This run uses the IHP SG13G2 PDK with a modified .lib file. The gates' delay, capacitance and power values were changed, so the results differ from those of the original IHP SG13G2. The other PDK files (.lef, .gds, wire RC) are unchanged.

**src/rtl/counter_selector_n.sv**
```systemverilog
// N-channel step counter with channel browser, auto (prescaled) or manual increments,
// and a registered 3-digit 7-seg / LED-bar display. Define COUNTER_SEL_COUNTDOWN_EN for down-counting runs.
module counter_selector_n #(
  parameter int                  NUM_CH   = 3,
  parameter int                  LIMIT    = 100,
  parameter logic [8*NUM_CH-1:0] STEPS    = {8'd10, 8'd4, 8'd1},
  parameter int                  TICK_DIV = 50_000_000,
  parameter int                  LED_BARS = 5,
  localparam int                 CH_W     = (NUM_CH > 1) ? $clog2(NUM_CH) : 1
) (
  input  logic                clk,
  input  logic                reset,
  input  logic                next_btn,
  input  logic                select_btn,
  input  logic                abort_btn,
  input  logic                mode_manual,
`ifdef COUNTER_SEL_COUNTDOWN_EN
  input  logic                count_down,
`endif
  input  logic                step_btn,
  output logic [CH_W-1:0]     ch_idx,
  output logic                busy,
  output logic                done,
  output logic [6:0]          seg_hund,
  output logic [6:0]          seg_tens,
  output logic [6:0]          seg_units,
  output logic [LED_BARS-1:0] led
);

  localparam int              PS_W      = (TICK_DIV > 1) ? $clog2(TICK_DIV) : 1;
  localparam logic [PS_W-1:0] PS_LAST   = PS_W'(TICK_DIV - 1);
  localparam logic [9:0]      CNT_LIMIT = 10'(LIMIT);
  localparam logic [CH_W-1:0] CH_LAST   = CH_W'(NUM_CH - 1);

  typedef enum logic [1:0] {BROWSE, RUN, DONE} state_t;

  state_t state, state_next;

  logic next_q, select_q, abort_q, step_q;
  logic next_rise, select_rise, abort_rise, step_rise;

  logic [9:0]        count [NUM_CH];
  logic [PS_W-1:0]   prescaler;
  logic              manual_q;
  logic [NUM_CH-1:0] ch_down;
  logic              start_down;

  logic [9:0]  cur_count, inc_count, end_count, progress;
  logic [10:0] sum;
  logic [7:0]  cur_step;
  logic [11:0] bcd;
  logic [LED_BARS-1:0] led_next;
  logic inc_evt, start_run, advance, abort_run, finish, bump;

  function automatic logic [11:0] to_bcd(input logic [9:0] bin);
    logic [11:0] b;
    b = '0;
    for (int i = 9; i >= 0; i--) begin
      if (b[3:0] >= 4'd5) b[3:0] = b[3:0] + 4'd3;
      if (b[7:4] >= 4'd5) b[7:4] = b[7:4] + 4'd3;
      b = {b[10:0], bin[i]};
    end
    return b;
  endfunction

  // Active-low segments ordered {g,f,e,d,c,b,a}
  function automatic logic [6:0] seg7(input logic [3:0] d);
    case (d)
      4'd0:    return 7'h40;
      4'd1:    return 7'h79;
      4'd2:    return 7'h24;
      4'd3:    return 7'h30;
      4'd4:    return 7'h19;
      4'd5:    return 7'h12;
      4'd6:    return 7'h02;
      4'd7:    return 7'h78;
      4'd8:    return 7'h00;
      4'd9:    return 7'h10;
      default: return 7'h7F;
    endcase
  endfunction

  assign next_rise   = next_btn & ~next_q;
  assign select_rise = select_btn & ~select_q;
  assign abort_rise  = abort_btn & ~abort_q;
  assign step_rise   = step_btn & ~step_q;

  always_ff @(posedge clk or posedge reset) begin
    if (reset) begin
      next_q   <= 1'b0;
      select_q <= 1'b0;
      abort_q  <= 1'b0;
      step_q   <= 1'b0;
    end else begin
      next_q   <= next_btn;
      select_q <= select_btn;
      abort_q  <= abort_btn;
      step_q   <= step_btn;
    end
  end

  // Direction is remembered per channel so browsing shows the right progress bar
`ifdef COUNTER_SEL_COUNTDOWN_EN
  assign start_down = count_down;

  always_ff @(posedge clk or posedge reset) begin
    if (reset) ch_down <= '0;
    else if (start_run) ch_down[ch_idx] <= count_down;
  end
`else
  assign start_down = 1'b0;
  assign ch_down    = '0;
`endif

  always_comb begin
    cur_count = count[ch_idx];
    cur_step  = STEPS[{ch_idx, 3'b000} +: 8];
    sum       = {1'b0, cur_count} + {3'b000, cur_step};
    if (ch_down[ch_idx]) begin
      inc_count = (cur_count <= {2'b00, cur_step}) ? '0 : cur_count - {2'b00, cur_step};
      end_count = '0;
    end else begin
      inc_count = (sum >= {1'b0, CNT_LIMIT}) ? CNT_LIMIT : sum[9:0];
      end_count = CNT_LIMIT;
    end
    inc_evt = manual_q ? step_rise : (prescaler == PS_LAST);
  end

  always_ff @(posedge clk or posedge reset) begin
    if (reset) state <= BROWSE;
    else       state <= state_next;
  end

  always_comb begin
    state_next = state;
    start_run  = 1'b0;
    advance    = 1'b0;
    abort_run  = 1'b0;
    finish     = 1'b0;
    bump       = 1'b0;
    busy       = 1'b0;
    case (state)
      BROWSE: begin
        if (select_rise) begin
          start_run  = 1'b1;
          state_next = RUN;
        end else if (next_rise) begin
          advance = 1'b1;
        end
      end
      RUN: begin
        busy = 1'b1;
        if (abort_rise) begin
          abort_run  = 1'b1;
          state_next = BROWSE;
        end else if (inc_evt) begin
          bump = 1'b1;
          if (inc_count == end_count) begin
            finish     = 1'b1;
            state_next = DONE;
          end
        end
      end
      DONE: begin
        if (next_rise || select_rise) state_next = BROWSE;
      end
      default: state_next = BROWSE;
    endcase
  end

  always_ff @(posedge clk or posedge reset) begin
    if (reset) begin
      for (int i = 0; i < NUM_CH; i++) count[i] <= '0;
    end else if (start_run) begin
      count[ch_idx] <= start_down ? CNT_LIMIT : '0;
    end else if (abort_run) begin
      count[ch_idx] <= '0;
    end else if (bump) begin
      count[ch_idx] <= inc_count;
    end
  end

  // Prescaler only runs during an auto run, so the first tick lands TICK_DIV cycles after start
  always_ff @(posedge clk or posedge reset) begin
    if (reset) begin
      ch_idx    <= '0;
      prescaler <= '0;
      manual_q  <= 1'b0;
      done      <= 1'b0;
    end else begin
      done <= finish;
      if (advance) ch_idx <= (ch_idx == CH_LAST) ? '0 : ch_idx + 1'b1;
      if (start_run) manual_q <= mode_manual;
      if (state == RUN && !manual_q)
        prescaler <= (prescaler == PS_LAST) ? '0 : prescaler + 1'b1;
      else
        prescaler <= '0;
    end
  end

  always_comb begin
    bcd      = to_bcd(cur_count);
    progress = ch_down[ch_idx] ? CNT_LIMIT - cur_count : cur_count;
    for (int k = 0; k < LED_BARS; k++)
      led_next[k] = (int'(progress) * LED_BARS) >= ((k + 1) * LIMIT);
  end

  always_ff @(posedge clk or posedge reset) begin
    if (reset) begin
      seg_hund  <= 7'h40;
      seg_tens  <= 7'h40;
      seg_units <= 7'h40;
      led       <= '0;
    end else begin
      seg_hund  <= seg7(bcd[11:8]);
      seg_tens  <= seg7(bcd[7:4]);
      seg_units <= seg7(bcd[3:0]);
      led       <= led_next;
    end
  end

endmodule

```
**config.mk**
```make
export PLATFORM = ihp-sg13g2
export DESIGN_NAME = counter_selector_n
export DESIGN_NICKNAME = d
export VERILOG_FILES = /design/src/rtl/counter_selector_n.sv
export SDC_FILE = /design/constraint.sdc
export NUM_CORES = 1
export LEC_CHECK = 0
export BUFFER_PORTS_ARGS = -buffer_cell sg13g2_buf_4
export CAP_MARGIN = 40
export CORE_UTILIZATION = 34
export DETAILED_ROUTE_END_ITERATION = 6
export LIB_FILES = /design/modified/sg13g2_stdcell_typ_1p20V_25C.lib
export PLACE_DENSITY = 0.55
export SYNTH_ARGS = -nofsm -noshare
export SYNTH_HDL_FRONTEND = slang
export SYNTH_SLANG_ARGS = --single-unit
```
**constraint.sdc**
```tcl
create_clock -name clk -period 10.1 [get_ports clk]
set_input_delay 1.515 -clock clk [delete_from_list [all_inputs] [get_ports clk]]
set_output_delay 1.515 -clock clk [all_outputs]
set_load 0.005 [all_outputs]
```
**ihp-sg13g2_excerpts/config.mk**
```make
# Some lines of ihp-sg13g2/config.mk
# The design's config.mk overrides what is set with ?=.
export DONT_USE_CELLS += \
sg13g2_lgcp_1 \
sg13g2_sighold \
sg13g2_slgcp_1 \
sg13g2_dfrbp_2
export MIN_ROUTING_LAYER    ?= Metal2
export MAX_ROUTING_LAYER    ?= Metal5
```
**ihp-sg13g2_excerpts/tech.lef**
```lef
# Some lines of ihp-sg13g2/lef/sg13g2_tech.lef
LAYER Metal1
  TYPE ROUTING ;
  DIRECTION HORIZONTAL ;
  PITCH 0.42 ;
  WIDTH 0.16 ;
END Metal1
LAYER Metal2
  TYPE ROUTING ;
  DIRECTION VERTICAL ;
  PITCH 0.48 ;
  WIDTH 0.20 ;
END Metal2
LAYER Metal3
  TYPE ROUTING ;
  DIRECTION HORIZONTAL ;
  PITCH 0.42 ;
  WIDTH 0.20 ;
END Metal3
LAYER Metal4
  TYPE ROUTING ;
  DIRECTION VERTICAL ;
  PITCH 0.48 ;
  WIDTH 0.20 ;
END Metal4
LAYER Metal5
  TYPE ROUTING ;
  DIRECTION HORIZONTAL ;
  PITCH 0.42 ;
  WIDTH 0.20 ;
END Metal5
# Some lines of ihp-sg13g2/lef/sg13g2_stdcell.lef
SITE CoreSite
  CLASS CORE ;
  SIZE 0.48 BY 3.78 ;
END CoreSite
```
**ihp-sg13g2_excerpts/setRC.tcl**
```tcl
# Some lines of ihp-sg13g2/setRC.tcl
# kohm/um and pF/um, for estimates until the routed wires are extracted.
set_layer_rc -layer Metal2 -resistance 2.53519E-03 -capacitance 1.69121E-04
set_layer_rc -layer Metal3 -resistance 1.54329E-03 -capacitance 1.82832E-04
set_layer_rc -layer Metal4 -resistance 6.31424E-04 -capacitance 1.66454E-04
set_layer_rc -layer Metal5 -resistance 6.84051E-04 -capacitance 8.57431E-05
set_wire_rc -signal -resistance 2.07259E-03 -capacitance 1.73072E-04
set_wire_rc -clock -resistance 2.48603E-03 -capacitance 1.44812E-04
```
**ihp-sg13g2_excerpts/modified/cells.lib**
```liberty
/* modified .lib (not the original values) */
/* Excerpt of the modified library that the flow read. It holds, for a selection of cell families,
   the type with the most total area after synthesis of run 1. It also covers part of the worst
   setup path after layout of run 1. Some of that path's arcs have their delay table, with only the
   index points near the path's slews and loads. Where several tables fit an arc's edges, the
   slowest sets its delay; tables that set no delay on this path are left out. Further tables are
   examples, with their first few index points only. Other cells, attributes and tables are omitted.
   */
/* /design/modified/sg13g2_stdcell_typ_1p20V_25C.lib (modified) */
library (sg13g2_stdcell_typ_1p20V_25C) {
  delay_model : table_lookup;
  capacitive_load_unit (1,pf);
  leakage_power_unit : "1pW";
  time_unit : "1ns";
  voltage_unit : "1V";
  nom_voltage : 1.2;
  power_lut_template (POWER_7x7ds1) {
    variable_1 : input_transition_time;
    variable_2 : total_output_net_capacitance;
  }
  lu_table_template (TIMING_DELAY_7x7ds1) {
    variable_1 : input_net_transition;
    variable_2 : total_output_net_capacitance;
  }
  power_lut_template (passive_POWER_7x1ds1) {
    variable_1 : input_transition_time;
  }
  cell (sg13g2_a21oi_1) {
    area : 9.072;
    cell_leakage_power : 57.2385;
    pin (Y) {
      direction : "output";
      function : "!((A1*A2)+B1)";
    }
    pin (A1) {
      direction : "input";
      capacitance : 0.00262211;
      rise_capacitance : 0.00259775;
      fall_capacitance : 0.00264647;
    }
    pin (A2) {
      direction : "input";
      capacitance : 0.00265306;
      rise_capacitance : 0.00269336;
      fall_capacitance : 0.00261275;
    }
    pin (B1) {
      direction : "input";
      capacitance : 0.00250411;
      rise_capacitance : 0.00256546;
      fall_capacitance : 0.00244278;
    }
  }
  cell (sg13g2_a221oi_1) {
    area : 14.5152;
    pin (Y) {
      direction : "output";
      function : "!((A1*A2)+(B1*B2)+C1)";
      timing () {
        related_pin : "A1";
        timing_sense : negative_unate;
        timing_type : combinational;
        when : "(A2 * !B1 * !B2 * !C1)";
        cell_fall (TIMING_DELAY_7x7ds1) {
          index_1 ("0.0186, 0.0966");
          index_2 ("0.001, 0.0234");
          values ( \
            "0.0651652, 0.192279", \
            "0.111037, 0.245774" \
          );
        }
      }
    }
    pin (A1) {
      direction : "input";
      capacitance : 0.0025809;
      rise_capacitance : 0.00255889;
      fall_capacitance : 0.00260291;
    }
    pin (A2) {
      direction : "input";
      capacitance : 0.00261215;
      rise_capacitance : 0.00265416;
      fall_capacitance : 0.00257015;
    }
    pin (B1) {
      direction : "input";
      capacitance : 0.00254434;
      rise_capacitance : 0.0025371;
      fall_capacitance : 0.00255158;
    }
    pin (B2) {
      direction : "input";
      capacitance : 0.00262791;
      rise_capacitance : 0.00268417;
      fall_capacitance : 0.00257167;
    }
    pin (C1) {
      direction : "input";
      capacitance : 0.00248463;
      rise_capacitance : 0.00255203;
      fall_capacitance : 0.00241723;
    }
  }
  cell (sg13g2_and2_1) {
    area : 9.072;
    cell_leakage_power : 74.3094;
    pin (X) {
      direction : "output";
      function : "(A*B)";
    }
    pin (A) {
      direction : "input";
      capacitance : 0.00315277;
      rise_capacitance : 0.00315502;
      fall_capacitance : 0.00315052;
    }
    pin (B) {
      direction : "input";
      capacitance : 0.00314479;
      rise_capacitance : 0.00321098;
      fall_capacitance : 0.0030786;
    }
  }
  cell (sg13g2_and4_1) {
    area : 14.5152;
    pin (X) {
      direction : "output";
      function : "(A*B*C*D)";
      timing () {
        related_pin : "A";
        timing_sense : positive_unate;
        timing_type : combinational;
        cell_rise (TIMING_DELAY_7x7ds1) {
          index_1 ("0.174, 0.3294");
          index_2 ("0.001, 0.0234");
          values ( \
            "0.272848, 0.40969", \
            "0.332929, 0.473034" \
          );
        }
      }
    }
    pin (A) {
      direction : "input";
      capacitance : 0.00293851;
      rise_capacitance : 0.00292194;
      fall_capacitance : 0.00295509;
    }
    pin (B) {
      direction : "input";
      capacitance : 0.00309478;
      rise_capacitance : 0.00313752;
      fall_capacitance : 0.00305202;
    }
    pin (C) {
      direction : "input";
      capacitance : 0.00308908;
      rise_capacitance : 0.00314336;
      fall_capacitance : 0.00303479;
    }
    pin (D) {
      direction : "input";
      capacitance : 0.00309895;
      rise_capacitance : 0.00316494;
      fall_capacitance : 0.00303294;
    }
  }
  cell (sg13g2_buf_1) {
    area : 7.2576;
    pin (X) {
      direction : "output";
      function : "A";
      timing () {
        related_pin : "A";
        timing_sense : positive_unate;
        timing_type : combinational;
        cell_rise (TIMING_DELAY_7x7ds1) {
          index_1 ("0.0966, 0.174, 0.3294, 0.6408");
          index_2 ("0.001, 0.0234, 0.039, 0.0648, 0.108");
          values ( \
            "0.135248, 0.243242, 0.314386, 0.431445, 0.627589", \
            "0.169174, 0.27837, 0.349379, 0.466635, 0.662517", \
            "0.21664, 0.330408, 0.401283, 0.518009, 0.713661", \
            "0.280451, 0.405883, 0.476151, 0.592728, 0.787653" \
          );
        }
      }
    }
    pin (A) {
      direction : "input";
      capacitance : 0.00233129;
      rise_capacitance : 0.00236151;
      fall_capacitance : 0.00230107;
    }
  }
  cell (sg13g2_buf_8) {
    area : 23.5872;
    cell_leakage_power : 498.737;
    pin (X) {
      direction : "output";
      function : "A";
    }
    pin (A) {
      direction : "input";
      capacitance : 0.00882275;
      rise_capacitance : 0.00897012;
      fall_capacitance : 0.0086754;
    }
  }
  cell (sg13g2_dfrbpq_1) {
    area : 48.9888;
    cell_leakage_power : 265.468;
    pin (Q) {
      direction : "output";
      function : "IQ";
      timing () {
        related_pin : "CLK";
        timing_sense : non_unate;
        timing_type : rising_edge;
        cell_rise (TIMING_DELAY_7x7ds1) {
          index_1 ("0.0186, 0.0966");
          index_2 ("0.0234, 0.039");
          values ( \
            "0.201616, 0.241034", \
            "0.236329, 0.275852" \
          );
        }
      }
    }
    pin (CLK) {
      direction : "input";
      capacitance : 0.00290816;
      rise_capacitance : 0.00311782;
      fall_capacitance : 0.00266357;
      internal_power () {
        rise_power (passive_POWER_7x1ds1) {
          index_1 ("0.0186, 0.0966, 0.174");
          values ( \
            "0.00695948, 0.00671611, 0.00673275" \
          );
        }
      }
    }
    pin (D) {
      direction : "input";
      capacitance : 0.0014906;
      rise_capacitance : 0.00148001;
      fall_capacitance : 0.00150121;
    }
    pin (RESET_B) {
      direction : "input";
      capacitance : 0.00534099;
      rise_capacitance : 0.00535142;
      fall_capacitance : 0.0053323;
    }
    ff (IQ,IQN) {
      clear : "RESET_B'";
      clocked_on : "CLK";
      next_state : "D";
    }
  }
  cell (sg13g2_inv_1) {
    area : 5.4432;
    cell_leakage_power : 34.6518;
    pin (Y) {
      direction : "output";
      function : "!(A)";
      timing () {
        related_pin : "A";
        timing_sense : negative_unate;
        timing_type : combinational;
        cell_rise (TIMING_DELAY_7x7ds1) {
          index_1 ("0.0186, 0.0966");
          index_2 ("0.001, 0.0234, 0.039");
          values ( \
            "0.0285849, 0.118007, 0.17811", \
            "0.0553684, 0.177057, 0.239555" \
          );
        }
      }
    }
    pin (A) {
      direction : "input";
      capacitance : 0.00309685;
      rise_capacitance : 0.00315274;
      fall_capacitance : 0.00304097;
    }
  }
  cell (sg13g2_mux2_1) {
    area : 18.144;
    cell_leakage_power : 182.291;
    pin (X) {
      direction : "output";
      function : "(!S*A0)+(S*A1)";
      timing () {
        related_pin : "S";
        timing_sense : negative_unate;
        timing_type : combinational;
        when : "(A0 * !A1)";
        cell_fall (TIMING_DELAY_7x7ds1) {
          index_1 ("0.174, 0.3294, 0.6408");
          index_2 ("0.001, 0.0234, 0.039");
          values ( \
            "0.272505, 0.365406, 0.416727", \
            "0.315533, 0.408566, 0.459746", \
            "0.378468, 0.471535, 0.522849" \
          );
        }
      }
    }
    pin (A0) {
      direction : "input";
      capacitance : 0.00258591;
      rise_capacitance : 0.0026254;
      fall_capacitance : 0.00254641;
    }
    pin (A1) {
      direction : "input";
      capacitance : 0.00268269;
      rise_capacitance : 0.00272202;
      fall_capacitance : 0.00264336;
    }
    pin (S) {
      direction : "input";
      capacitance : 0.00469679;
      rise_capacitance : 0.00473983;
      fall_capacitance : 0.00465375;
    }
  }
  cell (sg13g2_nand2_1) {
    area : 7.2576;
    cell_leakage_power : 50.3723;
    pin (Y) {
      direction : "output";
      function : "!(A*B)";
      internal_power () {
        related_pin : "B";
        rise_power (POWER_7x7ds1) {
          index_1 ("0.0186, 0.0966, 0.174");
          index_2 ("0.001, 0.0234, 0.039");
          values ( \
            "0.00164961, 0.00177438, 0.00175351", \
            "0.0015206, 0.00165926, 0.00166365", \
            "0.00161898, 0.00160711, 0.00163849" \
          );
        }
      }
    }
    pin (A) {
      direction : "input";
      capacitance : 0.00291479;
      rise_capacitance : 0.00295692;
      fall_capacitance : 0.00287266;
    }
    pin (B) {
      direction : "input";
      capacitance : 0.0030079;
      rise_capacitance : 0.00312699;
      fall_capacitance : 0.0028888;
    }
  }
  cell (sg13g2_nand4_1) {
    area : 10.8864;
    pin (Y) {
      direction : "output";
      function : "!(A*B*C*D)";
      timing () {
        related_pin : "C";
        timing_sense : negative_unate;
        timing_type : combinational;
        cell_fall (TIMING_DELAY_7x7ds1) {
          index_1 ("0.0966, 0.174, 0.3294");
          index_2 ("0.0234, 0.039, 0.0648");
          values ( \
            "0.424911, 0.606838, 0.907064", \
            "0.463492, 0.646446, 0.94678", \
            "0.532787, 0.721583, 1.02459" \
          );
        }
      }
    }
    pin (A) {
      direction : "input";
      capacitance : 0.00289974;
      rise_capacitance : 0.00293149;
      fall_capacitance : 0.00286798;
    }
    pin (B) {
      direction : "input";
      capacitance : 0.00304044;
      rise_capacitance : 0.00313805;
      fall_capacitance : 0.00294283;
    }
    pin (C) {
      direction : "input";
      capacitance : 0.00305936;
      rise_capacitance : 0.0031698;
      fall_capacitance : 0.00294892;
    }
    pin (D) {
      direction : "input";
      capacitance : 0.00302933;
      rise_capacitance : 0.00315248;
      fall_capacitance : 0.00290619;
    }
  }
  cell (sg13g2_nor2_1) {
    area : 7.2576;
    cell_leakage_power : 90.3866;
    pin (Y) {
      direction : "output";
      function : "!(A+B)";
      internal_power () {
        related_pin : "B";
        rise_power (POWER_7x7ds1) {
          index_1 ("0.0186, 0.0966, 0.174");
          index_2 ("0.001, 0.0234");
          values ( \
            "0.00193233, 0.00229375", \
            "0.00186016, 0.00207464", \
            "0.00199346, 0.0020555" \
          );
        }
      }
    }
    pin (A) {
      direction : "input";
      capacitance : 0.00294946;
      rise_capacitance : 0.00292181;
      fall_capacitance : 0.0029771;
    }
    pin (B) {
      direction : "input";
      capacitance : 0.00283149;
      rise_capacitance : 0.00290299;
      fall_capacitance : 0.00275998;
    }
  }
  cell (sg13g2_nor4_1) {
    area : 10.8864;
    pin (Y) {
      direction : "output";
      function : "!(A+B+C+D)";
      timing () {
        related_pin : "C";
        timing_sense : negative_unate;
        timing_type : combinational;
        cell_fall (TIMING_DELAY_7x7ds1) {
          index_1 ("0.174, 0.3294");
          index_2 ("0.001, 0.0234");
          values ( \
            "0.104474, 0.224724", \
            "0.135459, 0.299871" \
          );
        }
      }
    }
    pin (A) {
      direction : "input";
      capacitance : 0.00289715;
      rise_capacitance : 0.00286383;
      fall_capacitance : 0.00293046;
    }
    pin (B) {
      direction : "input";
      capacitance : 0.00291291;
      rise_capacitance : 0.00290405;
      fall_capacitance : 0.00292176;
    }
    pin (C) {
      direction : "input";
      capacitance : 0.00288316;
      rise_capacitance : 0.00289658;
      fall_capacitance : 0.00286973;
    }
    pin (D) {
      direction : "input";
      capacitance : 0.00274761;
      rise_capacitance : 0.00283673;
      fall_capacitance : 0.00265851;
    }
  }
  cell (sg13g2_o21ai_1) {
    area : 9.072;
    cell_leakage_power : 96.2464;
    pin (Y) {
      direction : "output";
      function : "!((A1+A2)*B1)";
      timing () {
        related_pin : "A1";
        timing_sense : negative_unate;
        timing_type : combinational;
        cell_fall (TIMING_DELAY_7x7ds1) {
          index_1 ("0.0186, 0.0966, 0.174");
          index_2 ("0.001, 0.0234, 0.039");
          values ( \
            "0.0597821, 0.182385, 0.265864", \
            "0.0944437, 0.227756, 0.311838", \
            "0.115953, 0.266124, 0.353528" \
          );
        }
      }
    }
    pin (A1) {
      direction : "input";
      capacitance : 0.003911;
      rise_capacitance : 0.00401845;
      fall_capacitance : 0.00380355;
    }
    pin (A2) {
      direction : "input";
      capacitance : 0.0038751;
      rise_capacitance : 0.00409195;
      fall_capacitance : 0.00365825;
    }
    pin (B1) {
      direction : "input";
      capacitance : 0.00372317;
      rise_capacitance : 0.00382756;
      fall_capacitance : 0.00361878;
    }
  }
  cell (sg13g2_or2_1) {
    area : 9.072;
    cell_leakage_power : 104.554;
    pin (X) {
      direction : "output";
      function : "(A+B)";
    }
    pin (A) {
      direction : "input";
      capacitance : 0.00232062;
      rise_capacitance : 0.00231174;
      fall_capacitance : 0.0023295;
    }
    pin (B) {
      direction : "input";
      capacitance : 0.00215929;
      rise_capacitance : 0.00220802;
      fall_capacitance : 0.00211055;
    }
  }
  cell (sg13g2_or3_1) {
    area : 12.7008;
    pin (X) {
      direction : "output";
      function : "(A+B+C)";
      timing () {
        related_pin : "C";
        timing_sense : positive_unate;
        timing_type : combinational;
        cell_rise (TIMING_DELAY_7x7ds1) {
          index_1 ("0.0966, 0.174, 0.3294");
          index_2 ("0.001, 0.0234, 0.039");
          values ( \
            "0.118588, 0.204375, 0.25998", \
            "0.147738, 0.23504, 0.290944", \
            "0.188776, 0.280562, 0.335677" \
          );
        }
      }
    }
    pin (A) {
      direction : "input";
      capacitance : 0.00243858;
      rise_capacitance : 0.00244852;
      fall_capacitance : 0.00242864;
    }
    pin (B) {
      direction : "input";
      capacitance : 0.00237597;
      rise_capacitance : 0.00241052;
      fall_capacitance : 0.00234143;
    }
    pin (C) {
      direction : "input";
      capacitance : 0.0022589;
      rise_capacitance : 0.00234943;
      fall_capacitance : 0.00216837;
    }
  }
  cell (sg13g2_xnor2_1) {
    area : 14.5152;
    cell_leakage_power : 111.017;
    pin (Y) {
      direction : "output";
      function : "!(A^B)";
      timing () {
        related_pin : "A";
        timing_sense : non_unate;
        timing_type : combinational;
        cell_rise (TIMING_DELAY_7x7ds1) {
          index_1 ("0.0186, 0.0966, 0.174");
          index_2 ("0.001, 0.0234");
          values ( \
            "0.0630995, 0.216241", \
            "0.0950478, 0.253556", \
            "0.114895, 0.285786" \
          );
        }
      }
    }
    pin (A) {
      direction : "input";
      capacitance : 0.00624019;
      rise_capacitance : 0.00627703;
      fall_capacitance : 0.00620335;
    }
    pin (B) {
      direction : "input";
      capacitance : 0.00564802;
      rise_capacitance : 0.00567167;
      fall_capacitance : 0.00562438;
    }
  }
}
```
# results with the modified .lib
== After elaboration in Yosys (flattened, before gate mapping) ==
Memory sizes are Yosys's and may differ from the RTL's. A register that Yosys moved wholly into a read port is not among the register bits.
Index checks and enable logic that the tools add are counted.

* Bits in registers: 71
* Memory bits (read-only): 336
* Input port bits: 7
* Output and inout port bits: 30
* Logic and storage cells: 134
* Memories kept: 3

{| class="wikitable"
|+ Memories
! memory !! words !! bits a word !! read ports !! clocked after memory_dff !! write ports !! line !! source
|-
| (name not given) || 16 || 7 || 1 || 1 || 0 || 68 || <nowiki>case (d)</nowiki>
|-
| (name not given) || 16 || 7 || 1 || 1 || 0 || 68 ||
|-
| (name not given) || 16 || 7 || 1 || 1 || 0 || 68 ||
|}

* Add/subtract/negate cells: 16
* Multipliers: 1
* $lt $le $gt $ge: 21
* Eq/ne operators: 9
* Shift-type cells: 1
* Muxes and demuxes: 52
* Bitwise gates (word level): 11
* Reductions and logical operators: 7

{| class="wikitable"
|+ Operators by type and width
! cell !! count
|-
| $mux 30 || 3
|-
| $mux 10 || 7
|-
| $ge 32x10->1 const B || 2
|-
| $mux 26 || 2
|-
| $mux 4 || 11
|-
| $add 4x2->4 const B || 9
|-
| $ge 4x3->1 const B || 9
|-
| $ge 32x8->1 const B || 1
|-
| $ge 32x9->1 const B || 1
|-
| $and 30x30->30 || 1
|-
| $bwmux 30 || 1
|-
| $not 30->30 || 1
|-
| $add 26x1->26 const B || 1
|-
| $eq 26x26->1 const B || 1
|-
| $shiftx 24x6->8 const A || 1
|-
| $bmux 10 s2 || 1
|-
| $demux 10 s2 || 1
|-
| $mux 1 || 17
|-
| $ge 13x9->1 const B || 1
|-
| $mul 10x3->13 const B || 1
|-
| $mux 2 || 6
|-
| $add 10x8->11 || 1
|-
| $ge 11x7->1 const B || 1
|-
| $eq 10x10->1 || 1
|-
| other kinds (24) || 37
|}

== Logic depth before layout (Yosys ltp) ==
Gate-level depths: netlist of run 1.

* Depth in word-level cells: 18
* Depth in mapped cells: 19
* Depth with buffers taken out: 12

== Least setup slack after synthesis of run 1 ==
Ideal clock, no wire load.

* Kind: flip-flop to flip-flop
* Start point: register ch_idx[0]
* End point: register seg_units[3]
* Setup time: 0.108 ns
* Arrival time: 3.345 ns
* Data required time: 9.992 ns
* Path slack: 6.647 ns
* Stages on the path, launching flop included: 18
* Buffers on the path: 5
* Path through: dfrbpq_1 -> buf_16 -> nor2b_2 -> buf_8 -> a22oi_1 -> buf_8 -> buf_16 -> xnor2_1 -> nand2b_1 -> nand4_1 -> and2_1 -> a221oi_1 -> nand4_1 -> o21ai_1 -> mux2_1 -> buf_8 -> and2_1 -> a21o_1

* Longest elaborated chain between the ends: 18
* Elaborated cells on any way between the ends: 25

{| class="wikitable"
|+ Ends and longest elaborated chain
! what !! line !! source
|-
| start, declared || 21 || <nowiki>output logic [CH_W-1:0] ch_idx,</nowiki>
|-
| start signal, assigned || 192 || <nowiki>if (advance) ch_idx <= (ch_idx == CH_LAST) ? '0 : ch_idx + 1'b1;</nowiki>
|-
| $not 2->3 (not written as such) * || 116 || <nowiki>cur_count = count[ch_idx];</nowiki>
|-
| $bmux 10 s2 * || 116 ||
|-
| $mux 10 (not written as such) * (2 in a row) || 116 ||
|-
| $add 3x2->4 or $ge 3x3->1 (tied branches) || 59 || <nowiki>if (b[3:0] >= 4'd5) b[3:0] = b[3:0] + 4'd3;</nowiki>
|-
| $mux 4 || 59 ||
|-
| $add 4x2->4 or $ge 4x3->1 (tied branches) || 59 ||
|-
| $mux 4 || 59 ||
|-
| $add 4x2->4 or $ge 4x3->1 (tied branches) || 59 ||
|-
| $mux 4 || 59 ||
|-
| $ge 4x3->1 or $add 4x2->4 (tied branches) || 59 ||
|-
| $mux 4 || 59 ||
|-
| $add 4x2->4 or $ge 4x3->1 (tied branches) || 59 ||
|-
| $mux 4 || 59 ||
|-
| $add 4x2->4 or $ge 4x3->1 (tied branches) || 59 ||
|-
| $mux 4 || 59 ||
|-
| $ge 4x3->1 or $add 4x2->4 (tied branches) || 59 ||
|-
| $mux 4 || 59 ||
|-
| end, declared || 26 || <nowiki>output logic [6:0] seg_units,</nowiki>
|}

Mark *: on every way between the ends. The rest lies on a longest branch, timed or not. The select of a mux whose other input is x is not followed.
A chain may end at the register's enable or synchronous reset.

== Worst setup path after layout of run 1 ==
* Start point: register ch_idx[1]
* End point: register seg_tens[0]

* Longest elaborated chain between the ends: 18
* Elaborated cells on any way between the ends: 37

{| class="wikitable"
|+ Ends and longest elaborated chain
! what !! line !! source
|-
| $not 2->3 (not written as such) * || 116 ||
|-
| $bmux 10 s2 * || 116 ||
|-
| $mux 10 (not written as such) * (2 in a row) || 116 ||
|-
| $add 3x2->4 or $ge 3x3->1 (tied branches) || 59 ||
|-
| $mux 4 || 59 ||
|-
| $add 4x2->4 or $ge 4x3->1 (tied branches) || 59 ||
|-
| $mux 4 || 59 ||
|-
| $add 4x2->4 or $ge 4x3->1 (tied branches) || 59 ||
|-
| $mux 4 || 59 ||
|-
| $add 4x2->4, or another cell as far along || 59 ||
|-
| $mux 4, on equally long branches || 59, 60 ||
|-
| $add 4x2->4, or another cell as far along || 60 || <nowiki>if (b[7:4] >= 4'd5) b[7:4] = b[7:4] + 4'd3;</nowiki>
|-
| $mux 4, on equally long branches || 60, 59 ||
|-
| $add 4x2->4, or another cell as far along || 60 ||
|-
| $mux 4, on equally long branches || 60, 59 ||
|-
| $add 4x2->4, or another cell as far along || 60 ||
|-
| $mux 4, on equally long branches || 60, 59 ||
|-
| end, declared || 25 || <nowiki>output logic [6:0] seg_tens,</nowiki>
|}

Marked as above.

== The excerpt's cells in the synthesized netlist of run 1 ==
{| class="wikitable"
|+ Cells by type
! cell type !! count !! area (um^2)
|-
| dfrbpq_1 || 92 || 4,507.0
|-
| nor2_1 || 94 || 682.2
|-
| nand2_1 || 75 || 544.3
|-
| o21ai_1 || 60 || 544.3
|-
| a21oi_1 || 48 || 435.5
|-
| xnor2_1 || 25 || 362.9
|-
| mux2_1 || 19 || 344.7
|-
| a221oi_1 || 20 || 290.3
|-
| buf_8 || 10 || 235.9
|-
| and2_1 || 24 || 217.7
|-
| nand4_1 || 19 || 206.8
|-
| nor4_1 || 19 || 206.8
|-
| buf_1 || 28 || 203.2
|-
| inv_1 || 27 || 147.0
|-
| or2_1 || 7 || 63.5
|-
| or3_1 || 4 || 50.8
|-
| and4_1 || 3 || 43.5
|-
| types not in the excerpt (19) || 243 || 2,761.9
|-
| total || 817 || 11,848.4
|}

== Cell delays on the worst setup path of the routed design of run 1 ==
With extracted wires. A load is pins plus wire; the timer also models wire resistance, so a delay can differ from the table's value at that load.

* Kind: flip-flop to flip-flop
* Launch clock arrival: 0.5268 ns

{| class="wikitable"
|+ Arc by arc
! cell type !! pins !! transitions !! wire delay to the input (ns) !! input slew (ns) !! fanout !! output load (pF) !! cell delay (ns) !! output arrival (ns)
|-
| dfrbpq_1 || CLK -> Q || rise -> rise || 0.0000 || 0.0560 || 7 || 0.0356 || 0.2488 || 0.7756
|-
| buf_1 || A -> X || rise -> rise || 0.0006 || 0.1361 || 8 || 0.0435 || 0.3522 || 1.1284
|-
| mux2_1 || S -> X || rise -> fall || 0.0006 || 0.2969 || 2 || 0.0079 || 0.3353 || 1.4644
|-
| a22oi_1 || B1 -> Y || fall -> rise || 0.0000 || 0.0672 || 8 || 0.0372 || 0.3702 || 1.8346
|-
| buf_1 || A -> X || rise -> rise || 0.0006 || 0.4273 || 6 || 0.0287 || 0.3779 || 2.2131
|-
| buf_1 || A -> X || rise -> rise || 0.0004 || 0.2041 || 8 || 0.0309 || 0.3223 || 2.5357
|-
| nor4_1 || C -> Y || rise -> fall || 0.0001 || 0.2156 || 1 || 0.0041 || 0.1311 || 2.6670
|-
| o21ai_1 || A1 -> Y || fall -> rise || 0.0000 || 0.1073 || 2 || 0.0092 || 0.2032 || 2.8702
|-
| nand4_1 || C -> Y || rise -> fall || 0.0001 || 0.1744 || 6 || 0.0281 || 0.5184 || 3.3888
|-
| nor4_1 || B -> Y || fall -> rise || 0.0005 || 0.4954 || 1 || 0.0030 || 0.3009 || 3.6901
|-
| or3_1 || C -> X || rise -> rise || 0.0000 || 0.2158 || 2 || 0.0069 || 0.1820 || 3.8722
|-
| a221oi_1 || A1 -> Y || rise -> fall || 0.0000 || 0.0556 || 2 || 0.0090 || 0.1334 || 4.0056
|-
| o21ai_1 || A1 -> Y || fall -> rise || 0.0001 || 0.1376 || 6 || 0.0332 || 0.4367 || 4.4423
|-
| buf_1 || A -> X || rise -> rise || 0.0007 || 0.4641 || 8 || 0.0353 || 0.4165 || 4.8596
|-
| and4_1 || A -> X || rise -> rise || 0.0004 || 0.2463 || 1 || 0.0050 || 0.3254 || 5.1855
|-
| o21ai_1 || A1 -> Y || rise -> fall || 0.0001 || 0.0818 || 1 || 0.0043 || 0.1070 || 5.2926
|-
| o21ai_1 || B1 -> Y || fall -> rise || 0.0000 || 0.0993 || 1 || 0.0029 || 0.0755 || 5.3681
|}

* Arrival time: 5.3681 ns
* Data required time: 10.5217 ns
* Path slack: 5.1535 ns

# results with the modified .lib
==> impl_metrics.toml, run 1 <==
[status]
status = "complete, but fails checks"
failed_checks = "max-fanout violations"

[power_and_ir_drop]
vdd_drop_max_mv = 6.66
power_leakage_nw = 1170
power_density_mw_per_mm2 = 65.2

[placement]
pre_cts_slack_ns = 5.19
dp_hpwl_um = 17000
dpl_cell_area_mm2 = 0.0120
port_buffers = 36
dp.cells = 860
place_congestion = 0.450

[clock_tree]
clockRootBuffer = "buf_8"
clockBufferDepth = 2
clk_latency_ns = 0.54
cts_tree = "done"
cts-buffers-inserted = 17
holdBufCountCts = 0
cts_resized = 0
postCtsSetupRepairBufs = 0
clk_pin_slew_ns = 0.06
clock_sinks = 92
cts_max_level = 4

[routing]
drc = 0
drtIter0Drc = 258
vias = 5860
viasPerCell = 6.65
finalWirelength_um = 22500
drt-pass1-iter-count = 5
ant_nets = 0
wl_per_cell_um = 25.6

[critical_path]
cp-end-kind = "register"
rr_worst_depth = 16
max_stage_delay_ns = 0.52
critPathLaunchType = "register"
cp.arrival_ns = 5.37
crit_required_ns = 10.52
critPathMaxFanout = 8
critPathSlowestCell = "nand4_1"
r2r_end = "seg_tens[0]"
rr_startpoint = "ch_idx[1]"
critPathKind = "reg -> reg"
ff2ff_setup_slack_ns = 5.15
cp_cell_sequence = "buf_1 > mux2_1 > a22oi_1 > buf_1 > buf_1 > nor4_1 > o21ai_1 > nand4_1 > nor4_1 > or3_1 > a221oi_1 > o21ai_1 > buf_1 > and4_1 > o21ai_1 > o21ai_1"

[final_layout]
area_delta_synth_final_pct = 7.92
antennaDiodeCount = 0
fill_cells = 2264
final_cell_area_mm2 = 0.0128
finalNetCount = 886
drive_gt1_share_pct = 6.92
layout.cells.non_filler = 881

[synth]
netlist_area_mm2 = 0.0118
yosys_register_bits = 92
synth_cell_types = 36
synth_ff_type = "dfrbpq_1"
synth_area_leaders = "dfrbpq_1 (38%), nor2_1 (5.8%), nand2_1 (4.6%)"
ys_seq_area_share_pct = 38.0
syn_area_per_cell_um2 = 14.5
syn-num-nets = 824
yosysWarnings = 1
synth_top_area_cell = "dfrbpq_1"
synth_cells = 817
synth_top_cell_area_share_pct = 38.0

[floorplanning]
die_h_um = 222
fp.coreArea_mm2 = 0.0345
tap_cells = 0
ioPinCount = 37
die_area_mm2 = 0.0491
start_util_pct = 34.4
num_rows = 49
die_w_um = 222

[sta]
setup_slack_ns = 5.15
layout_min_cycle_time_ns = 4.95
setup-tns-final_ns = 0
relSlewSlack_pct = 78.7
rsz0062_at_grt = "false"
fin_worst_skew_ns = 0.0204
drv_fanout = 1
holdWs_ns = 0.290
worst_pin_slew_ns = 0.535
fmax_mhz = 202
final_hold_viol_count = 0
setup_viol = 0
post-route-period-util_pct = 49.0
slew_violations = 0

[hold_path]
min_to = "count[29]"
hp-class = "reg -> reg"
hold_depth = 1
min_from = "count[29]"

[run]
cap_viol_max_count = 0

[grt]
overflow = 0
grt_usage_pct = 6.26
antenna_found_initial = 0
grt_pass1_vias = 6047
grt_max_degree = 17
grt_pass1_wl_um = 36500
-- cell families after synthesis --
kind of cell              share of synthesized area [%]
muxes                                              3.25
and+or+nand+nor                                    27.3
AOI/OAI and AO/OA                                  16.9
DFF                                                38.0
buffers and inverters                              8.96
xor gates and xnor gates                           5.51
-- layout by cell type (no fill, tap or decap) --
| cell | netlist | layout |
|---|---|---|
| o21ai_1 | 60 | 60 |
| nor3_2 | 2 | 2 |
| a21oi_1 | 48 | 48 |
| nand3_1 | 39 | 39 |
| nand4_1 | 19 | 19 |
| or2_1 | 7 | 7 |
| nand2_1 | 75 | 75 |
| inv_1 | 27 | 31 |
| buf_16 | 3 | 16 |
| mux2_2 | 2 | 2 |
| nand3b_1 | 4 | 4 |
| nor3_1 | 21 | 21 |
| dfrbpq_1 | 92 | 92 |
| nor2_1 | 94 | 94 |
| and4_1 | 3 | 3 |
| xor2_1 | 20 | 20 |
| buf_1 | 28 | 77 |
| a21oi_2 | 1 | 1 |
| mux2_1 | 19 | 19 |
| nand2_2 | 1 | 1 |
| a21o_1 | 24 | 24 |
| and2_1 | 24 | 24 |
| a221oi_1 | 20 | 20 |
| nor2b_2 | 1 | 1 |
| buf_4 | 14 | 36 |
| nor4_2 | 1 | 1 |
| or3_1 | 4 | 4 |
| nor2b_1 | 29 | 29 |
| xnor2_1 | 25 | 25 |
| buf_8 | 10 | 1 |
| a22oi_1 | 38 | 38 |
| or4_1 | 1 | 1 |
| and3_1 | 8 | 8 |
| nand2b_1 | 19 | 19 |
| nor4_1 | 19 | 19 |
-- metrics by stage --
| step | total power, W | util, % |
|---|---|---|
| floorplan | 0.000479 | - |
| global placement | 0.000514 | 34.8 |
| detailed placement | 0.000513 | 34.8 |
| CTS | 0.000843 | 37.1 |
| global route | 0.000878 | 37.1 |
| finish | 0.000834 | 37.1 |
-- power breakdown --
group          switching, W  internal [W]  total [W]
combinational      0.000107     0.0000592   0.000166
sequential        0.0000120      0.000331   0.000343
clock              0.000122      0.000203   0.000326
-- sequential cells by signal, indices dropped and copies added (netlist names) --
signal / count
count: 30
prescaler: 26
seg_hund: 7
seg_tens: 7
seg_units: 7
led: 5
ch_idx: 2
state: 2
abort_q: 1
done: 1
manual_q: 1
next_q: 1
select_q: 1
step_q: 1
-- cell usage after synthesis, types with 2 or more instances --
cell / instances
dfrbpq_1: 92
nor3_1: 21
nand3b_1: 4
a221oi_1: 20
inv_1: 27
nand4_1: 19
a22oi_1: 38
nand2_1: 75
and2_1: 24
xor2_1: 20
and4_1: 3
or3_1: 4
nand3_1: 39
mux2_1: 19
xnor2_1: 25
nor2b_1: 29
buf_16: 3
buf_8: 10
and3_1: 8
buf_2: 15
or2_1: 7
a21o_1: 24
a21oi_1: 48
nor2_1: 94
o21ai_1: 60
nor3_2: 2
buf_4: 14
nor4_1: 19
mux2_2: 2
buf_1: 28
nand2b_1: 19
-- final cells by class --
class | instances | area, um2 | area share [%]
clock inverter | 4 | 21.8 | 0.170
sequential | 92 | 4510 | 35.2
inverter | 27 | 147 | 1.15
clock buffer | 17 | 749 | 5.86
multi-input combinational | 628 | 6280 | 49.1
timing repair buffer | 113 | 1080 | 8.46
-- layer usage --
metal   wire (um)  up-vias  global-route usage, %
Metal1          -     3040                      -
Metal2      11200     2698                   14.9
Metal3      10700      122                   10.6
Metal4        687        0                      0
Metal5          0        -                      0
-- worst max-delay path, delay by kind of cell, from the launching register on --
| kind | cells | cell delay (ns) |
|---|---|---|
| buffers and inverters | 4 | 1.47 |
| flip-flops | 1 | 0.25 |
| multiplexers | 1 | 0.34 |
| AO/OA/AOI/OAI | 6 | 1.33 |
| AND/OR/NAND/NOR | 5 | 1.46 |
-- worst max-delay path by stage --
stage / from / endpoint / slack (ns)
after global routing: ch_idx[1] / seg_hund[0] / 4.72
after global placement: ch_idx[1] / seg_tens[0] / 5.20
final: ch_idx[1] / seg_tens[0] / 5.15
after detailed placement: ch_idx[1] / seg_tens[0] / 5.19
after CTS: ch_idx[1] / seg_tens[0] / 5.21
after floorplan: reset / abort_q / 6.13
(Power assumes the default switching activity.)
==> run 2, diff against run 1 <==
PLACE_DENSITY = 0.57   (was 0.55)
clock period = 4.55 ns   (was 10.1 ns; I/O delays follow)
# results with the modified .lib
==> run 2 against run 1 <==
The flow still finishes with violations (max-fanout violations). Sequential share of layout area decreased by 0.50 points. Critical path depth increased by 1. Critical path type unchanged. Register-to-register slack got worse by 4.8 ns. Combinational power increased by 130%. Utilization is 0.53 points higher. Final cell count grew 1.9%.
==> impl_metrics.toml, run 2 (same netlist as run 1, synthesis figures left out) <==
[sta]
post-route-period-util_pct = 92.6
fmax_mhz = 237
worst_pin_slew_ns = 0.688
layout_min_cycle_time_ns = 4.21
final_hold_viol_count = 0
setup_viol = 0
drv_fanout = 1
slew_violations = 0
rsz0062_at_grt = "false"
setup-tns-final_ns = 0
relSlewSlack_pct = 72.6
fin_worst_skew_ns = 0.0161

[power_and_ir_drop]
power_density_mw_per_mm2 = 142
combPwrFrac_pct = 20.4
pwr-share-seq_pct = 41.4
p_clk_share_pct = 38.2
vdd_drop_max_mv = 2.61
p_int_w = 0.00132
power.net_switching_w = 0.000515
p_sw_share_pct = 28.1
power_leakage_nw = 1160

[final_layout]
multi_input_comb_area_mm2 = 0.00629
regMostFlops = "count"
layout_common_cells = "nor2_1 (93), dfrbpq_1 (92), buf_1 (87)"
drive_gt1_share_pct = 7.68
antennaDiodeCount = 0
final_cell_area_mm2 = 0.0130
top_regs = "count: 30 flops, prescaler: 26 flops"
layout.cells.non_filler = 898
regArea_mm2 = 0.00451
fill_cells = 2249
largest_register_ffs = 30
layout_commonest_cell = "nor2_1"
finalNetCount = 903
area_delta_synth_final_pct = 9.46

[routing]
vias = 5915
wl_metal3_um = 10200
drtIter0Drc = 273
drt-pass1-iter-count = 5
ant_nets = 0
wl_metal4_um = 606
finalWirelength_um = 22100
wl_per_cell_um = 24.6
drc = 0
viasPerCell = 6.59
wirelength_metal2_um = 11300

[clock_tree]
holdBufCountCts = 0
clock_sinks = 92
clockBufferDepth = 2
clk_latency_ns = 0.54
clk_pin_slew_ns = 0.06
clockRootBuffer = "buf_8"
cts-buffers-inserted = 17
cts_tree = "done"
cts_max_level = 4

[floorplanning]
start_util_pct = 34.4
die_h_um = 222
num_rows = 49
fp.coreArea_mm2 = 0.0345
ioPinCount = 37
die_area_mm2 = 0.0491
tap_cells = 0
die_w_um = 222

[grt]
grt_pass1_vias = 6050
grt_pass1_wl_um = 36500
overflow = 0
antenna_found_initial = 0
grt_max_degree = 17
grt_usage_pct = 6.21

[critical_path]
cp.arrival_ns = 4.63
cp-end-kind = "register"
critPathKind = "reg -> reg"
crit_required_ns = 4.97
critPathMaxFanout = 8
critPathLaunchType = "register"

[placement]
place_congestion = 0.444
dpl_cell_area_mm2 = 0.0122
port_buffers = 36
dp.cells = 876
dp_hpwl_um = 17200

[run]
cap_viol_max_count = 0

[status]
failed_checks = "max-fanout violations"
status = "complete, but fails checks"

[hold_path]
hp-class = "in -> reg"
==> run 2: final cells by class <==
class / count / area share, %
clock buffers: 17 / 5.78
clock inverters: 4 / 0.168
inverters: 27 / 1.13
multi-input cells: 628 / 48.5
flip-flops and latches: 92 / 34.7
repair buffers: 130 / 9.72
==> run 2: path summary, 6_finish.rpt <==
path | start | endpoint | slack [ns] | cells after the start
worst max-delay path | ch_idx[1] | seg_tens[3] | 0.34 | 17
worst min register to register | count[29] | count[29] | 0.29 | 1
worst min-delay path | next_btn | next_q | 0.27 | 1
min in group asynchronous | reset | prescaler[14] | 0.59 | 2
worst max register to register | ch_idx[1] | seg_tens[3] | 0.34 | 17
max in group asynchronous | reset | count[6] | 2.97 | 4
==> run 2: worst max-delay path, cell delays in order, from the launching register on <==
cell and delay, ns:
dfrbpq_1 0.25, buf_2 0.27, mux2_1 0.29, a22oi_1 0.24, buf_8 0.24, buf_1 0.20, nor2_1 0.12, nand4_1 0.11
and4_1 0.34, nand2_1 0.29, buf_1 0.25, a21oi_1 0.28, nand2_1 0.34, buf_1 0.30, nor3_1 0.19, or2_1 0.14
a21o_1 0.13, nand3_1 0.11
==> run 2: stage by stage <==
step	util (%)	setup WS (ns)	total power, W	hold WS (ns)
2_1_floorplan	-	1.10	0.00106	0.262
3_3_place_gp	35.3	0.441	0.00114	0.277
3_5_place_dp	35.3	0.380	0.00115	0.278
4_1_cts	37.6	0.382	0.00186	0.235
5_1_grt	37.6	0.00367	0.00194	0.219
6_report	37.6	0.338	0.00184	0.275
==> run 2: power groups by stage <==
stage	logic (W)	clock network (W)	registers [W]
after floorplan	0.000294	0	0.000771
after global placement	0.000374	0	0.000771
after detailed placement	0.000374	0	0.000771
after CTS	0.000376	0.000720	0.000760
after global routing	0.000423	0.000750	0.000764
final	0.000375	0.000702	0.000760
==> run 2: what timing repair did <==
item | in CTS | in global routing
gates resized for setup | 0 | 2
endpoints found under the setup margin | 0 | 3
setup buffers | 0 | 1
==> run 2: layer usage <==
layer / vias up / track usage (%) / share of wire, %
Metal1: 3091 / - / -
Metal2: 2712 / 15.0 / 51
Metal3: 112 / 10.2 / 46
Metal4: 0 / 0.107 / 2.7
Metal5: - / 0 / 0
==> run 3, diff against run 2 <==
CORE_MARGIN = 25   (was default)
# results with the modified .lib
==> run 3 against run 2 <==
The run still ends with max-fanout violations unresolved. Sequential power barely moved. Total power barely moved. Via count fell by 0.22%. Sequential share of layout area rose by 0.22 points. Hold slack got worse by 0.0064 ns. Combinational power barely moved. Worst setup slack improved by 0.091 ns. Count of clock-buffer cells in the layout did not move. Clock power barely moved. Critical path type unchanged. Fmax rose by 2.2%.
==> impl_metrics.toml, run 3 (same netlist as run 1, synthesis figures left out) <==
[status]
status = "complete, but fails checks"
failed_checks = "max-fanout violations"

[critical_path]
critPathKind = "reg -> reg"
cp.arrival_ns = 4.56
critPathMaxFanout = 8
cp-end-kind = "register"
critPathLaunchType = "register"
crit_required_ns = 4.99

[routing]
wirelength_metal2_um = 11300
wl_metal3_um = 10100
viasPerCell = 6.61
wl_metal4_um = 584
ant_nets = 0
drtIter0Drc = 273
vias = 5902
drt-pass1-iter-count = 4
finalWirelength_um = 21900
drc = 0
wl_per_cell_um = 24.6

[clock_tree]
clockBufferDepth = 2
clk_latency_ns = 0.54
holdBufCountCts = 0
cts_tree = "done"
clockRootBuffer = "buf_8"
clock_sinks = 92
postCtsSetupRepairBufs = 0
cts_max_level = 4
cts_resized = 0
clk_pin_slew_ns = 0.06
cts-buffers-inserted = 17

[floorplanning]
fp.coreArea_mm2 = 0.0345
tap_cells = 0
die_h_um = 237
die_area_mm2 = 0.0560
num_rows = 49
die_w_um = 237
ioPinCount = 37
start_util_pct = 34.4

[placement]
port_buffers = 36
place_congestion = 0.465
dp_hpwl_um = 17100
dp.cells = 872

[final_layout]
area_delta_synth_final_pct = 8.77
antennaDiodeCount = 0
finalNetCount = 898
largest_register_ffs = 30
layout_commonest_cell = "nor2_1"
final_core_util_pct = 37.4
top_regs = "count: 30 flops, prescaler: 26 flops"
layout_common_cells = "nor2_1 (94), dfrbpq_1 (92), buf_1 (81)"
drive_gt1_share_pct = 7.73
layout.cells.non_filler = 893
regMostFlops = "count"

[sta]
layout_min_cycle_time_ns = 4.12
setup-tns-final_ns = 0
fin_worst_skew_ns = 0.0178
worst_pin_slew_ns = 0.577
final_hold_viol_count = 0
drv_fanout = 1
setup_viol = 0
rsz0062_at_grt = "false"
slew_violations = 0
fmax_mhz = 243
relSlewSlack_pct = 77.0
post-route-period-util_pct = 90.6

[grt]
grt_max_degree = 17
grt_pass1_wl_um = 36200
grt_pass1_vias = 5980
antenna_found_initial = 0
grt_usage_pct = 5.37
overflow = 0

[power_and_ir_drop]
power_density_mw_per_mm2 = 143
vdd_drop_max_mv = 5.64
total_power_w = 0.00184
power_leakage_nw = 1160

[hold_path]
hp-class = "in -> reg"

[run]
cap_viol_max_count = 0
==> run 3: final timing paths <==
path                                start       endpoint  slack, ns  cells past startpoint
worst max-delay path            ch_idx[1]    seg_tens[0]       0.43                     17
worst min-delay path             next_btn         next_q       0.27                      1
max in group asynchronous           reset       count[1]       2.97                      4
worst min register to register  count[28]      count[28]       0.29                      1
min in group asynchronous           reset  prescaler[23]       0.61                      2
worst max register to register  ch_idx[1]    seg_tens[0]       0.43                     17
==> run 3: worst max-delay path: stages, from the launching register on <==
cell and delay (ns):
dfrbpq_1 0.26, buf_2 0.27, mux2_1 0.28, a22oi_1 0.14, buf_1 0.29, buf_1 0.29, nor3_1 0.15, a221oi_1 0.30
nand3_1 0.25, and2_1 0.21, a221oi_1 0.19, nand4_1 0.30, o21ai_1 0.23, buf_2 0.29, buf_1 0.26, a21oi_1 0.09
o21ai_1 0.15, o21ai_1 0.08
==> run 3: area by class of cell <==
type,instances,area (um2)
Clock buffer,17,749
Multi-Input combinational cell,628,6280
Fill cell,2268,21600
Sequential cell,92,4510
Timing Repair Buffer,125,1180
Clock inverter,4,21.8
Inverter,27,147
==> run 3: power by group <==
| part | internal [W] | switching [W] | total, W |
|---|---|---|---|
| Clock | 0.000452 | 0.000250 | 0.000703 |
| Sequential | 0.000734 | 0.0000269 | 0.000761 |
| Combinational | 0.000136 | 0.000239 | 0.000375 |
| Total | 0.00132 | 0.000515 | 0.00184 |
==> run 3: stage by stage <==
| step | cell area, um2 | hold slack [ns] | setup slack (ns) |
|---|---|---|---|
| 5_1_grt | 12900 | 0.213 | 0.0468 |
| 4_1_cts | 12900 | 0.228 | 0.372 |
| 3_3_place_gp | 12100 | 0.273 | 0.411 |
| 2_1_floorplan | 11800 | 0.262 | 1.10 |
| 3_5_place_dp | 12100 | 0.275 | 0.347 |
| 6_report | 12900 | 0.269 | 0.428 |
==> run 3: per-layer routing <==
metal,track usage [%],vias up,part of all wire [%]
Metal4,0,0,2.7
Metal2,13.2,2703,51
Metal5,0,-,0
Metal1,-,3081,-
Metal3,8.71,118,46
